==> src/rtl/icache_tag_ctrl_pkg.sv <==
// Shared widths, cache-op encodings and controller state encoding for the
// instruction-cache tag controller.
package icache_tag_ctrl_pkg;

  localparam int TAG_W   = 20;
  localparam int IDX_W   = 7;
  localparam int ENTRY_W = 21;

  typedef enum logic [1:0] {
    CACOP_IDX_INV = 2'b00,
    CACOP_HIT_INV = 2'b01,
    CACOP_RSVD0   = 2'b10,
    CACOP_RSVD1   = 2'b11
  } cacop_op_e;

  typedef enum logic [1:0] {
    ST_IDLE    = 2'd0,
    ST_HIT_RD  = 2'd1,
    ST_HIT_CMP = 2'd2,
    ST_HIT_WR  = 2'd3
  } state_e;

  // A freshly installed tag is always valid.
  function automatic logic [ENTRY_W-1:0] make_entry(input logic [TAG_W-1:0] tag);
    return {1'b1, tag};
  endfunction

endpackage

==> src/rtl/icache_tag_ctrl_if.sv <==
// Request/ack and tag-RAM signals of the tag controller; the controller
// takes the slave view, the requesters and RAM side take the master view.
interface icache_tag_ctrl_if;
  import icache_tag_ctrl_pkg::*;

  logic [IDX_W-1:0]   fetch_index1;
  logic [IDX_W-1:0]   fetch_index2;

  logic               refill_req1;
  logic               refill_req2;
  logic [IDX_W-1:0]   refill_index1;
  logic [IDX_W-1:0]   refill_index2;
  logic [TAG_W-1:0]   refill_tag1;
  logic [TAG_W-1:0]   refill_tag2;
  logic               refill_ack1;
  logic               refill_ack2;

  logic               cacop_req;
  logic [1:0]         cacop_op;
  logic [IDX_W-1:0]   cacop_idx;
  logic [TAG_W-1:0]   cacop_tag;
  logic               cacop_ack;
  logic               cacop_done;

  logic               fetch_stall;
  logic               busy;

  logic               ram_we1;
  logic               ram_we2;
  logic               ram_flush;
  logic [IDX_W-1:0]   ram_index1;
  logic [IDX_W-1:0]   ram_index2;
  logic [IDX_W-1:0]   ram_cacop_index;
  logic [ENTRY_W-1:0] ram_data_in;
  logic [ENTRY_W-1:0] ram_out1;
  logic [ENTRY_W-1:0] ram_out2;

  modport master (
    output fetch_index1, fetch_index2,
    output refill_req1, refill_req2, refill_index1, refill_index2,
    output refill_tag1, refill_tag2,
    input  refill_ack1, refill_ack2,
    output cacop_req, cacop_op, cacop_idx, cacop_tag,
    input  cacop_ack, cacop_done,
    input  fetch_stall, busy,
    input  ram_we1, ram_we2, ram_flush,
    input  ram_index1, ram_index2, ram_cacop_index, ram_data_in,
    output ram_out1, ram_out2
  );

  modport slave (
    input  fetch_index1, fetch_index2,
    input  refill_req1, refill_req2, refill_index1, refill_index2,
    input  refill_tag1, refill_tag2,
    output refill_ack1, refill_ack2,
    input  cacop_req, cacop_op, cacop_idx, cacop_tag,
    output cacop_ack, cacop_done,
    output fetch_stall, busy,
    output ram_we1, ram_we2, ram_flush,
    output ram_index1, ram_index2, ram_cacop_index, ram_data_in,
    input  ram_out1, ram_out2
  );

endinterface

==> src/rtl/icache_tag_ctrl.sv <==
// Tag-RAM controller: arbitrates two refill lanes and a cache-op port, and
// sequences hit-invalidate as read / compare / flush on lookup port 1.
module icache_tag_ctrl
  import icache_tag_ctrl_pkg::*;
(
  input logic              clk,
  input logic              rst,
  icache_tag_ctrl_if.slave bus
);

  state_e           state;
  state_e           state_next;
  cacop_op_e        op_q;
  logic [IDX_W-1:0] idx_q;
  logic [TAG_W-1:0] tag_q;
  logic             accept_q;
  logic             accept;
  logic             tag_hit;
  logic             unused_ram_out2;

  assign tag_hit  = bus.ram_out1[ENTRY_W-1] && (bus.ram_out1[TAG_W-1:0] == tag_q);
  assign bus.busy = (state != ST_IDLE);

  // Lane-2 read data belongs to the fetch path and is never inspected here.
  assign unused_ram_out2 = ^bus.ram_out2;

  always_ff @(posedge clk) begin
    if (rst) begin
      state    <= ST_IDLE;
      op_q     <= CACOP_IDX_INV;
      idx_q    <= '0;
      tag_q    <= '0;
      accept_q <= 1'b0;
    end else begin
      state    <= state_next;
      accept_q <= accept;
      if (accept) begin
        op_q  <= cacop_op_e'(bus.cacop_op);
        idx_q <= bus.cacop_idx;
        tag_q <= bus.cacop_tag;
      end
    end
  end

  // accept_q marks the cycle after an accept; single-cycle ops complete
  // there, and a new op is refused there so completions never overlap.
  always_comb begin
    state_next          = state;
    accept              = 1'b0;
    bus.ram_we1         = 1'b0;
    bus.ram_we2         = 1'b0;
    bus.ram_flush       = 1'b0;
    bus.ram_index1      = bus.fetch_index1;
    bus.ram_index2      = bus.fetch_index2;
    bus.ram_cacop_index = idx_q;
    bus.ram_data_in     = '0;
    bus.refill_ack1     = 1'b0;
    bus.refill_ack2     = 1'b0;
    bus.cacop_ack       = 1'b0;
    bus.cacop_done      = 1'b0;
    bus.fetch_stall     = 1'b0;

    if (!rst) begin
      case (state)
        ST_IDLE: begin
          bus.cacop_done = accept_q && (op_q != CACOP_HIT_INV);
          if (bus.refill_req1) begin
            bus.ram_we1     = 1'b1;
            bus.ram_index1  = bus.refill_index1;
            bus.ram_data_in = make_entry(bus.refill_tag1);
            bus.refill_ack1 = 1'b1;
          end else if (bus.refill_req2) begin
            bus.ram_we2     = 1'b1;
            bus.ram_index2  = bus.refill_index2;
            bus.ram_data_in = make_entry(bus.refill_tag2);
            bus.refill_ack2 = 1'b1;
          end else if (bus.cacop_req && !accept_q) begin
            accept        = 1'b1;
            bus.cacop_ack = 1'b1;
            if (cacop_op_e'(bus.cacop_op) == CACOP_HIT_INV) begin
              state_next = ST_HIT_RD;
            end else if (cacop_op_e'(bus.cacop_op) == CACOP_IDX_INV) begin
              bus.ram_flush       = 1'b1;
              bus.ram_cacop_index = bus.cacop_idx;
            end
          end
        end

        ST_HIT_RD: begin
          bus.ram_index1  = idx_q;
          bus.fetch_stall = 1'b1;
          state_next      = ST_HIT_CMP;
        end

        ST_HIT_CMP: begin
          if (tag_hit) begin
            state_next = ST_HIT_WR;
          end else begin
            bus.cacop_done = 1'b1;
            state_next     = ST_IDLE;
          end
        end

        ST_HIT_WR: begin
          bus.ram_flush       = 1'b1;
          bus.ram_cacop_index = idx_q;
          bus.cacop_done      = 1'b1;
          state_next          = ST_IDLE;
        end

        default: state_next = ST_IDLE;
      endcase
    end
  end

endmodule

==> src/flat_wrapper.sv <==
// flat-port wrapper written by rule: the top's interface ports become plain ports
module icache_tag_ctrl_flat import icache_tag_ctrl_pkg::*;
  (clk, rst, bus_fetch_index1, bus_fetch_index2, bus_refill_req1, bus_refill_req2, bus_refill_index1, bus_refill_index2, bus_refill_tag1, bus_refill_tag2, bus_refill_ack1, bus_refill_ack2, bus_cacop_req, bus_cacop_op, bus_cacop_idx, bus_cacop_tag, bus_cacop_ack, bus_cacop_done, bus_fetch_stall, bus_busy, bus_ram_we1, bus_ram_we2, bus_ram_flush, bus_ram_index1, bus_ram_index2, bus_ram_cacop_index, bus_ram_data_in, bus_ram_out1, bus_ram_out2);
  icache_tag_ctrl_if bus_i ();
  input logic clk;
  input logic rst;
  input wire logic [$bits(bus_i.fetch_index1)-1:0] bus_fetch_index1;
  input wire logic [$bits(bus_i.fetch_index2)-1:0] bus_fetch_index2;
  input wire logic [$bits(bus_i.refill_req1)-1:0] bus_refill_req1;
  input wire logic [$bits(bus_i.refill_req2)-1:0] bus_refill_req2;
  input wire logic [$bits(bus_i.refill_index1)-1:0] bus_refill_index1;
  input wire logic [$bits(bus_i.refill_index2)-1:0] bus_refill_index2;
  input wire logic [$bits(bus_i.refill_tag1)-1:0] bus_refill_tag1;
  input wire logic [$bits(bus_i.refill_tag2)-1:0] bus_refill_tag2;
  output wire logic [$bits(bus_i.refill_ack1)-1:0] bus_refill_ack1;
  output wire logic [$bits(bus_i.refill_ack2)-1:0] bus_refill_ack2;
  input wire logic [$bits(bus_i.cacop_req)-1:0] bus_cacop_req;
  input wire logic [$bits(bus_i.cacop_op)-1:0] bus_cacop_op;
  input wire logic [$bits(bus_i.cacop_idx)-1:0] bus_cacop_idx;
  input wire logic [$bits(bus_i.cacop_tag)-1:0] bus_cacop_tag;
  output wire logic [$bits(bus_i.cacop_ack)-1:0] bus_cacop_ack;
  output wire logic [$bits(bus_i.cacop_done)-1:0] bus_cacop_done;
  output wire logic [$bits(bus_i.fetch_stall)-1:0] bus_fetch_stall;
  output wire logic [$bits(bus_i.busy)-1:0] bus_busy;
  output wire logic [$bits(bus_i.ram_we1)-1:0] bus_ram_we1;
  output wire logic [$bits(bus_i.ram_we2)-1:0] bus_ram_we2;
  output wire logic [$bits(bus_i.ram_flush)-1:0] bus_ram_flush;
  output wire logic [$bits(bus_i.ram_index1)-1:0] bus_ram_index1;
  output wire logic [$bits(bus_i.ram_index2)-1:0] bus_ram_index2;
  output wire logic [$bits(bus_i.ram_cacop_index)-1:0] bus_ram_cacop_index;
  output wire logic [$bits(bus_i.ram_data_in)-1:0] bus_ram_data_in;
  input wire logic [$bits(bus_i.ram_out1)-1:0] bus_ram_out1;
  input wire logic [$bits(bus_i.ram_out2)-1:0] bus_ram_out2;
  assign bus_i.fetch_index1 = bus_fetch_index1;
  assign bus_i.fetch_index2 = bus_fetch_index2;
  assign bus_i.refill_req1 = bus_refill_req1;
  assign bus_i.refill_req2 = bus_refill_req2;
  assign bus_i.refill_index1 = bus_refill_index1;
  assign bus_i.refill_index2 = bus_refill_index2;
  assign bus_i.refill_tag1 = bus_refill_tag1;
  assign bus_i.refill_tag2 = bus_refill_tag2;
  assign bus_refill_ack1 = bus_i.refill_ack1;
  assign bus_refill_ack2 = bus_i.refill_ack2;
  assign bus_i.cacop_req = bus_cacop_req;
  assign bus_i.cacop_op = bus_cacop_op;
  assign bus_i.cacop_idx = bus_cacop_idx;
  assign bus_i.cacop_tag = bus_cacop_tag;
  assign bus_cacop_ack = bus_i.cacop_ack;
  assign bus_cacop_done = bus_i.cacop_done;
  assign bus_fetch_stall = bus_i.fetch_stall;
  assign bus_busy = bus_i.busy;
  assign bus_ram_we1 = bus_i.ram_we1;
  assign bus_ram_we2 = bus_i.ram_we2;
  assign bus_ram_flush = bus_i.ram_flush;
  assign bus_ram_index1 = bus_i.ram_index1;
  assign bus_ram_index2 = bus_i.ram_index2;
  assign bus_ram_cacop_index = bus_i.ram_cacop_index;
  assign bus_ram_data_in = bus_i.ram_data_in;
  assign bus_i.ram_out1 = bus_ram_out1;
  assign bus_i.ram_out2 = bus_ram_out2;
  icache_tag_ctrl u_core (.clk(clk), .rst(rst), .bus(bus_i));
endmodule
==> config.mk <==
export PLATFORM = asap7
export DESIGN_NAME = icache_tag_ctrl_flat
export DESIGN_NICKNAME = d
export VERILOG_FILES = /design/src/rtl/icache_tag_ctrl_pkg.sv /design/src/rtl/icache_tag_ctrl_if.sv /design/src/rtl/icache_tag_ctrl.sv /design/src/flat_wrapper.sv
export SDC_FILE = /design/constraint.sdc
export NUM_CORES = 1
export LEC_CHECK = 0
export CAP_MARGIN = 20
export CORE_ASPECT_RATIO = 1.2
export CORE_MARGIN = 1
export CORE_UTILIZATION = 35
export CORNER = TC
export CTS_CLUSTER_DIAMETER = 50
export DETAILED_ROUTE_END_ITERATION = 10
export DONT_BUFFER_PORTS = 1
export SLEW_MARGIN = 10
export SYNTH_ARGS = -nofsm -noshare
export SYNTH_HDL_FRONTEND = slang
export SYNTH_SLANG_ARGS = --single-unit
==> constraint.sdc <==
# times in ps, capacitances in fF
create_clock -name clk -period 720 [get_ports clk]
set_input_delay 216 -clock clk [delete_from_list [all_inputs] [get_ports clk]]
set_output_delay 216 -clock clk [all_outputs]
set_load 0.5 [all_outputs]
==> results of run 1 <==
==> cell type report <==
class | count | area (um^2) | share of cell area [%]
Clock buffer | 8 | 0.8894 | 2.803
Inverter | 19 | 0.8456 | 2.665
Timing Repair Buffer | 4 | 0.3499 | 1.103
Sequential cell | 32 | 9.331 | 29.41
Tap cell | 74 | 2.158 | 6.801
Multi-Input combinational cell | 165 | 18.15 | 57.22
==> cells in the final DEF, fill, tap and decap left out, types with 2 or more instances in the layout <==
cell	netlist	routed
XOR2x2	12	12
OA21x2	10	10
OR3x1	2	2
OR2x2	8	8
DFFHQNx1	32	32
INVx1	18	18
OR5x1	2	2
OA22x2	3	3
NOR2x1	2	2
AO222x2	6	6
AND2x2	9	9
OA211x2	32	32
BUFx2	16	5
AO32x1	21	21
AOI22x1	3	3
NAND2x1	33	33
AO21x1	9	9
BUFx3	3	4
AND4x1	6	6
AND3x1	3	3
BUFx10	0	2
==> final timing paths <==
kind | end
worst max-delay path | bus_ram_data_in[8]
worst min-delay path | u_core.op_q[1]
worst max register to register | u_core.idx_q[4]
worst min register to register | u_core.op_q[1]
==> through the flow <==
| stage | instance area (um^2) | total power (W) | utilization [%] |
|---|---|---|---|
| floorplan | 30.17 | 0.00007633 | - |
| global placement | 30.84 | 0.00007679 | 36.64 |
| detailed placement | 30.84 | 0.00007690 | 36.64 |
| CTS | 31.73 | 0.0001151 | 37.70 |
| global route | 31.73 | 0.0001178 | 37.70 |
| finish | 31.73 | 0.0001143 | 37.70 |
==> routing by layer <==
| layer | wire (um) | track usage [%] |
|---|---|---|
| M5 | 91 | 4.191 |
| M6 | 0 | 0 |
| M2 | 278 | 15.13 |
| M4 | 122 | 4.857 |
| M3 | 278 | 10.44 |
| M7 | 0 | 0 |
==> sequential cells by signal, indices dropped and copies added (netlist names) <==
name	count
u_core.idx_q	7
u_core.state	2
u_core.tag_q	20
u_core.accept_q	1
u_core.op_q	2
==> kinds of logic (layout without fill, tap and decap cells) <==
group | count (synthesis) | count (layout) | share of synthesized area, %
flops | 32 | 32 | 30.93
compound gates | 86 | 86 | 33.64
xor+xnor | 12 | 12 | 6.380
buf+inv | 40 | 31 | 8.893
simple gates | 67 | 67 | 20.15
==> power breakdown <==
part	switching, W	total, W	internal, W
logic	0.00000735	0.0000183	0.0000109
clock network	0.0000187	0.0000398	0.0000212
registers	0.00000154	0.0000562	0.0000547
==> worst max-delay path, stage by stage <==
cell,delay [ps]
INVx1,4
OR4x1,56
INVx1,81
AO32x1,53
==> impl_metrics.env, run 1 <==
export IMPL_clk_path_buf_depth=2
export IMPL_period_minus_slack_ps=631.6
export IMPL_fin_cells=302
export IMPL_worstPathMaxFanout=28
export IMPL_fmax_ghz=1.583
export IMPL_rrSetupSlack_ps=386
export IMPL_cts_setup_buffers=0
export IMPL_routed_wl_um=771
export IMPL_cts_buffers=5
export IMPL_worstSetupStartpointType="input pin"
export IMPL_hold_slack_ps=75.40
export IMPL_syn_num_nets=381
export IMPL_grt_pass1_vias=2328
export IMPL_dpl_worst_slack_ps=90.17
export IMPL_dp_hpwl_um=619
export IMPL_portBuffers=0
export IMPL_drt_iter0_drc=59
export IMPL_die_h_um=12.17
export IMPL_clk_pin_slew_ps=32
export IMPL_cts_resized=0
export IMPL_setup_violations=0
export IMPL_globalplace_congestion=0.5208
export IMPL_fillers=406
export IMPL_cap_viol_max_count=0
export IMPL_num_antenna_cells=0
export IMPL_synth_ff_type="DFFHQNx1"
export IMPL_cts_tree="done"
export IMPL_worstMarginPinSlew_ps=160.0
export IMPL_cts_hold_buf=0
export IMPL_power_density_mw_per_mm2=3603
export IMPL_hold_start="u_core.op_q[1]"
export IMPL_yosysWarnings=1
export IMPL_setup_worst_path_end_class="primary output"
export IMPL_drc=0
export IMPL_coreArea_um2=84.16
export IMPL_critPathArrivalTime_ps=416
export IMPL_synth_area_um2=30.17
export IMPL_area_delta_synth_final_pct=5.172
export IMPL_crit_start="bus_refill_req2"
export IMPL_io_pins=195
export IMPL_netlist_area_leader_share_pct=30.93
export IMPL_hold_viol_final=0
export IMPL_crit_type="input pin to primary output"
export IMPL_r2r_cells=5
export IMPL_synth_area_top_cells="DFFHQNx1 (31%), OA211x2 (12%), NAND2x1 (9.6%)"
export IMPL_setup_total_negative_slack_ps=0
export IMPL_grt_max_degree=53
export IMPL_via_count=2329
export IMPL_dieArea_um2=127.5
export IMPL_ir_worst_vdd_mv=1.010
export IMPL_dp_cells=294
export IMPL_ys_top_cells_by_count="NAND2x1 (33), DFFHQNx1 (32), OA211x2 (32), AO32x1 (21), INVx1 (18)"
export IMPL_synth_cells=237
export IMPL_clkSinkCount=32
export IMPL_initial_core_util_pct=35.85
export IMPL_ys_seq_elements=32
export IMPL_ys_seq_area_share_pct=30.93
export IMPL_hold_depth=2
export IMPL_rows=37
export IMPL_syn_area_per_cell_um2=0.1273
export IMPL_drtAntennaViolNets=0
export IMPL_clk_latency_ps=51
export IMPL_grt_overflow=0
export IMPL_wl_per_cell_um=2.553
export IMPL_final_nets=371
export IMPL_layout_drive_gt1_share_pct=41.23
export IMPL_final_max_slew_viol_count=0
export IMPL_cts_max_level=2
export IMPL_rsz0062_at_grt="no"
export IMPL_track_usage_pct=6.864
export IMPL_finalWorstSetupSlack_ps=88.41
export IMPL_synth_most_common_cell="NAND2x1"
export IMPL_slew_headroom_pct=50.01
export IMPL_synth_top_area_cell="DFFHQNx1"
export IMPL_grt_pass1_wl_mm=1.119
export IMPL_ys_types=27
export IMPL_clock_skew_ps=4.548
export IMPL_p_leak_nw=26.40
export IMPL_r2r_start="u_core.state[1]"
export IMPL_root_buffer="BUFx2"
export IMPL_die_w_um=10.47
export IMPL_status="finished, final reports clean"
export IMPL_viasPerCell=7.712
export IMPL_drt_pass1_iter_count=4
export IMPL_cp_required_ps=504
export IMPL_min_path_type="flip-flop to flip-flop"
export IMPL_post_route_period_util_pct=87.72
export IMPL_async_flop_share_pct=0
Note: power is estimated with default switching activity, not from simulation.
==> run 2, diff against run 1 <==
==> constraint.sdc (replaced) <==
# times in ps, capacitances in fF
create_clock -name clk -period 720 [get_ports clk]
set_input_delay 216 -clock clk [delete_from_list [all_inputs] [get_ports clk]]
set_output_delay 216 -clock clk [all_outputs]
set_load 10 [all_outputs]
==> impl_metrics.env, run 2 (synthesized netlist as in run 1, its figures left out) <==
export IMPL_status="finished, final reports clean"
export IMPL_slew_headroom_pct=50.47
export IMPL_final_nets=377
export IMPL_dp_hpwl_um=619.2
export IMPL_hold_viol_final=0
export IMPL_track_usage_pct=6.811
export IMPL_dieArea_um2=127.5
export IMPL_worstSetupStartpointType="input pin"
export IMPL_num_antenna_cells=0
export IMPL_power_switching_w=0.00004585
export IMPL_die_w_um=10.47
export IMPL_cap_viol_max_count=0
export IMPL_clk_pin_slew_ps=32
export IMPL_via_count=2346
export IMPL_cts_setup_buffers=0
export IMPL_p_comb_share_pct=28.3
export IMPL_wl_per_cell_um=2.484
export IMPL_p_sw_share_pct=34.39
export IMPL_coreArea_um2=84.16
export IMPL_crit_slowest_cell="INVx1"
export IMPL_slowest_delay_ps=70
export IMPL_layout_common_cells="NAND2x1 (33), OA211x2 (32), DFFHQNx1 (32), AO32x1 (21), INVx1 (18)"
export IMPL_cts_buffers=5
export IMPL_cp_num_buf_inv=3
export IMPL_setup_worst_path_end_class="primary output"
export IMPL_cts_tree="done"
export IMPL_crit_chain="INVx1 > OR4x1 > INVx1 > BUFx3 > AO21x1"
export IMPL_setup_violations=0
export IMPL_ir_worst_vdd_mv=0.8426
export IMPL_hold_slack_ps=75.49
export IMPL_initial_core_util_pct=35.85
export IMPL_finalWorstSetupSlack_ps=53.52
export IMPL_setup_total_negative_slack_ps=0
export IMPL_drt_pass1_iter_count=4
export IMPL_power_frac_seq_pct=42.2
export IMPL_crit_type="input pin to primary output"
export IMPL_drc=0
export IMPL_layout_drive_gt1_share_pct=42.74
export IMPL_clk_latency_ps=51
export IMPL_rows=37
export IMPL_crit_family="buffers and inverters"
export IMPL_drtAntennaViolNets=0
export IMPL_cts_resized=0
export IMPL_fmax_ghz=1.500
export IMPL_grt_overflow=0
export IMPL_p_leak_nw=27.32
export IMPL_p_total_w=0.0001333
export IMPL_routed_wl_um=765
export IMPL_post_route_period_util_pct=92.57
export IMPL_dpl_worst_slack_ps=53.61
export IMPL_worstPathMaxFanout=23
export IMPL_area_delta_synth_final_pct=6.912
export IMPL_cpMostUsedCell="INVx1"
export IMPL_viasPerCell=7.617
export IMPL_min_path_type="flip-flop to flip-flop"
export IMPL_clkSinkCount=32
export IMPL_largestRegisters="u_core.tag_q x20, u_core.idx_q x7"
export IMPL_final_common_cell="NAND2x1"
export IMPL_cp_required_ps=504
export IMPL_rsz0062_at_grt="no"
export IMPL_globalplace_congestion=0.5208
export IMPL_p_int_w=0.00008743
export IMPL_post_dp_cell_area_um2=31.36
export IMPL_fillers=421
export IMPL_seqCellArea_um2=9.331
export IMPL_final_max_slew_viol_count=0
export IMPL_root_buffer="BUFx2"
export IMPL_grt_pass1_vias=2347
export IMPL_clk_path_buf_depth=2
export IMPL_drt_iter0_drc=34
export IMPL_top_register="u_core.tag_q"
export IMPL_clock_skew_ps=4.822
export IMPL_cts_max_level=2
export IMPL_power_density_mw_per_mm2=4134
export IMPL_period_minus_slack_ps=666.5
export IMPL_io_pins=195
export IMPL_largest_reg_flops=20
export IMPL_fin_area_um2=32.25
export IMPL_die_h_um=12.17
export IMPL_grt_max_degree=52
export IMPL_portBuffers=0
export IMPL_worstMarginPinSlew_ps=158.5
export IMPL_multi_input_area_um2=18.15
export IMPL_p_clk_share_pct=29.6
export IMPL_critPathArrivalTime_ps=450
export IMPL_grt_pass1_wl_mm=1.112
export IMPL_cts_hold_buf=0
[run 2: cell count changes in the layout (fill, tap and decap cells not counted)]
cell   previous run  this run
BUFx3             4        10
[run 2: layer usage]
metal / vias up / GRT usage [%] / part of all wire, % / wire (um)
M7: - / 0 / 0 / 0
M6: 0 / 0 / 0 / 0
M5: 0 / 3.736 / 11 / 83
M4: 113 / 5.613 / 18 / 138
M3: 233 / 11.26 / 38 / 293
M2: 1129 / 13.60 / 33 / 249
M1: 871 / - / - / -
[run 2: tightest hold or removal path, delay by kind of cell, from the launching register on]
kind                   cells  cell delay [ps]
AOI/OAI and AO/OA          1               31
buffers and inverters      1               10
DFF                        1               53
[run 2: cell type report]
type	instances	area share (%)
Timing Repair Buffer	10	2.712
Inverter	19	2.622
Sequential cell	32	28.93
Clock buffer	8	2.758
Tap cell	74	6.691
Multi-Input combinational cell	165	56.28
[run 2: path summary, 6_finish.rpt]
check | start | cells after the start | slack, ps | end
worst max-delay path | bus_refill_req2 | 5 | 54 | bus_ram_index2[5]
worst min-delay path | u_core.op_q[1] | 2 | 75 | u_core.op_q[1]
worst max register to register | u_core.state[1] | 5 | 374 | u_core.tag_q[2]
worst min register to register | u_core.op_q[1] | 2 | 75 | u_core.op_q[1]
[run 2: power groups by stage]
stage | clock (W) | combinational, W | sequential, W
after floorplan | 0 | 0.0000368 | 0.0000584
after global placement | 0 | 0.0000377 | 0.0000585
after detailed placement | 0 | 0.0000378 | 0.0000585
after CTS | 0.0000402 | 0.0000378 | 0.0000562
after global routing | 0.0000416 | 0.0000386 | 0.0000563
final | 0.0000394 | 0.0000377 | 0.0000562
[run 2: metrics by stage]
step	cells	util (%)
global placement	300	37.27
CTS	308	38.32
global route	308	38.32
detailed placement	300	37.27
floorplan	237	-
finish	308	38.32
==> run 3, diff against run 2 <==
--- a/config.mk
+++ b/config.mk
@@ -6,13 +6,13 @@
 export NUM_CORES = 1
 export LEC_CHECK = 0
 export CAP_MARGIN = 20
-export CORE_ASPECT_RATIO = 1.2
 export CORE_MARGIN = 1
-export CORE_UTILIZATION = 35
+export CORE_UTILIZATION = 68
 export CORNER = TC
 export CTS_CLUSTER_DIAMETER = 50
 export DETAILED_ROUTE_END_ITERATION = 10
 export DONT_BUFFER_PORTS = 1
+export PLACE_DENSITY = 0.87
 export SLEW_MARGIN = 10
 export SYNTH_ARGS = -nofsm -noshare
 export SYNTH_HDL_FRONTEND = slang
==> impl_metrics.env, run 3 (synthesized netlist as in run 1, its figures left out) <==
export IMPL_viasPerCell=8.304
export IMPL_clk_latency_ps=51
export IMPL_root_buffer="BUFx2"
export IMPL_grt_max_degree=53
export IMPL_rows=24
export IMPL_min_path_type="flip-flop to flip-flop"
export IMPL_r2r_start="u_core.state[1]"
export IMPL_final_max_slew_viol_count=0
export IMPL_routed_wl_um=783
export IMPL_dp_hpwl_um=650.9
export IMPL_crit_chain="INVx1 > OR4x1 > INVx1 > BUFx3 > AO21x1 > BUFx6f"
export IMPL_final_nets=401
export IMPL_r2r_cells=5
export IMPL_cp_required_ps=504
export IMPL_final_common_cell="NAND2x1"
export IMPL_m4_length_um=131
export IMPL_path_depth=6
export IMPL_post_route_period_util_pct=90.84
export IMPL_layout_drive_gt1_share_pct=48.06
export IMPL_grt_pass1_wl_mm=1.185
export IMPL_cts_tree="done"
export IMPL_grt_pass1_vias=2518
export IMPL_fmax_ghz=1.529
export IMPL_setup_violations=0
export IMPL_largestRegisters="u_core.tag_q x20, u_core.idx_q x7"
export IMPL_dpl_worst_slack_ps=67.47
export IMPL_portBuffers=0
export IMPL_cts_resized=0
export IMPL_globalplace_congestion=0.6298
export IMPL_setup_worst_path_end_class="primary output"
export IMPL_largest_reg_flops=20
export IMPL_cts_setup_buffers=0
export IMPL_fillers=182
export IMPL_worstPathMaxFanout=23
export IMPL_clkSinkCount=32
export IMPL_multi_input_area_um2=18.15
export IMPL_power_density_mw_per_mm2=3998
export IMPL_seqCellArea_um2=9.331
export IMPL_rsz0062_at_grt="no"
export IMPL_rrSetupSlack_ps=344
export IMPL_top_register="u_core.tag_q"
export IMPL_setup_total_negative_slack_ps=0
export IMPL_critPathArrivalTime_ps=438
export IMPL_cts_hold_buf=0
export IMPL_worstMarginPinSlew_ps=158.6
export IMPL_slew_headroom_pct=50.45
export IMPL_slowest_delay_ps=69
export IMPL_clock_skew_ps=4.917
export IMPL_worstSetupStartpointType="input pin"
export IMPL_p_leak_nw=34.11
export IMPL_area_delta_synth_final_pct=16.58
export IMPL_drc=0
export IMPL_finalWorstSetupSlack_ps=65.94
export IMPL_via_count=2541
export IMPL_status="finished, final reports clean"
export IMPL_endpoint="bus_ram_index2[6]"
export IMPL_num_antenna_cells=0
export IMPL_p_total_w=0.0001406
export IMPL_die_w_um=8.660
export IMPL_layout_common_cells="NAND2x1 (33), OA211x2 (32), DFFHQNx1 (32), BUFx6f (27), AO32x1 (21)"
export IMPL_crit_slowest_cell="INVx1"
export IMPL_dieArea_um2=75.00
export IMPL_drt_iter0_drc=55
export IMPL_crit_type="input pin to primary output"
export IMPL_grt_overflow=0
export IMPL_cts_buffers=5
export IMPL_crit_family="buffers and inverters"
export IMPL_wl_m3_um=329
export IMPL_drt_pass1_iter_count=4
export IMPL_drtAntennaViolNets=0
export IMPL_hold_viol_final=0
export IMPL_period_minus_slack_ps=654.1
export IMPL_drt_m2_wl_um=224
export IMPL_ir_worst_vdd_mv=1.142
export IMPL_coreArea_um2=42.69
export IMPL_initial_core_util_pct=70.66
export IMPL_clk_path_buf_depth=2
export IMPL_r2r_end="u_core.idx_q[4]"
export IMPL_cts_max_level=2
export IMPL_crit_start="bus_refill_req2"
export IMPL_cpMostUsedCell="INVx1"
export IMPL_die_h_um=8.660
export IMPL_clk_pin_slew_ps=31
export IMPL_wl_per_cell_um=2.559
export IMPL_cap_viol_max_count=0
export IMPL_track_usage_pct=12.40
export IMPL_cp_num_buf_inv=4
export IMPL_io_pins=195
[run 3: cell count changes in the layout (fill, tap and decap cells not counted)]
cell	before	now
BUFx3	10	7
BUFx6f	0	27
[run 3: metal layers]
metal	up-vias	global-route usage (%)	part of all wire (%)
M1	919	-	-
M2	1200	21.30	29
M3	305	22.85	42
M4	117	8.764	17
M5	0	8.552	13
M6	0	0	0
M7	-	0	0
[run 3: metrics by stage]
step	utilization, %	area, um^2	hold WS, ps	cells
after global placement	80.29	34.28	75.34	298
after CTS	82.38	35.17	76.69	306
final	82.38	35.17	76.91	306
after detailed placement	80.29	34.28	76.57	298
after floorplan	-	30.17	73.93	237
after global routing	82.38	35.17	79.95	306
[run 3: report_power, final]
part | internal [W] | switching, W | total (W)
combinational | 0.0000176 | 0.0000276 | 0.0000453
sequential | 0.0000547 | 0.00000158 | 0.0000563
clock | 0.0000212 | 0.0000179 | 0.0000391
[run 3: final cells by class]
class                           instances  area share (%)
Multi-Input combinational cell        165           51.62
Sequential cell                        32           26.53
Timing Repair Buffer                   34           12.94
Tap cell                               48           3.980
Clock buffer                            8           2.529
Inverter                               19           2.405
[run 3: worst min path at each step]
stage                      to           start  cells after the start  slack [ps]
6_report       u_core.op_q[1]  u_core.op_q[1]                      2          77
5_1_grt        u_core.op_q[1]  u_core.op_q[1]                      2          80
3_5_place_dp   u_core.op_q[1]  u_core.op_q[1]                      2          77
2_1_floorplan  u_core.op_q[1]  u_core.op_q[1]                      2          74
4_1_cts        u_core.op_q[1]  u_core.op_q[1]                      2          77
3_3_place_gp   u_core.op_q[1]  u_core.op_q[1]                      2          75
[run 3: worst register-to-register path: stages (launching register included)]
cell and delay, ps:
DFFHQNx1 84, NAND2x2 43, OR5x1 59, BUFx3 57, INVx2 73, OA211x2 49
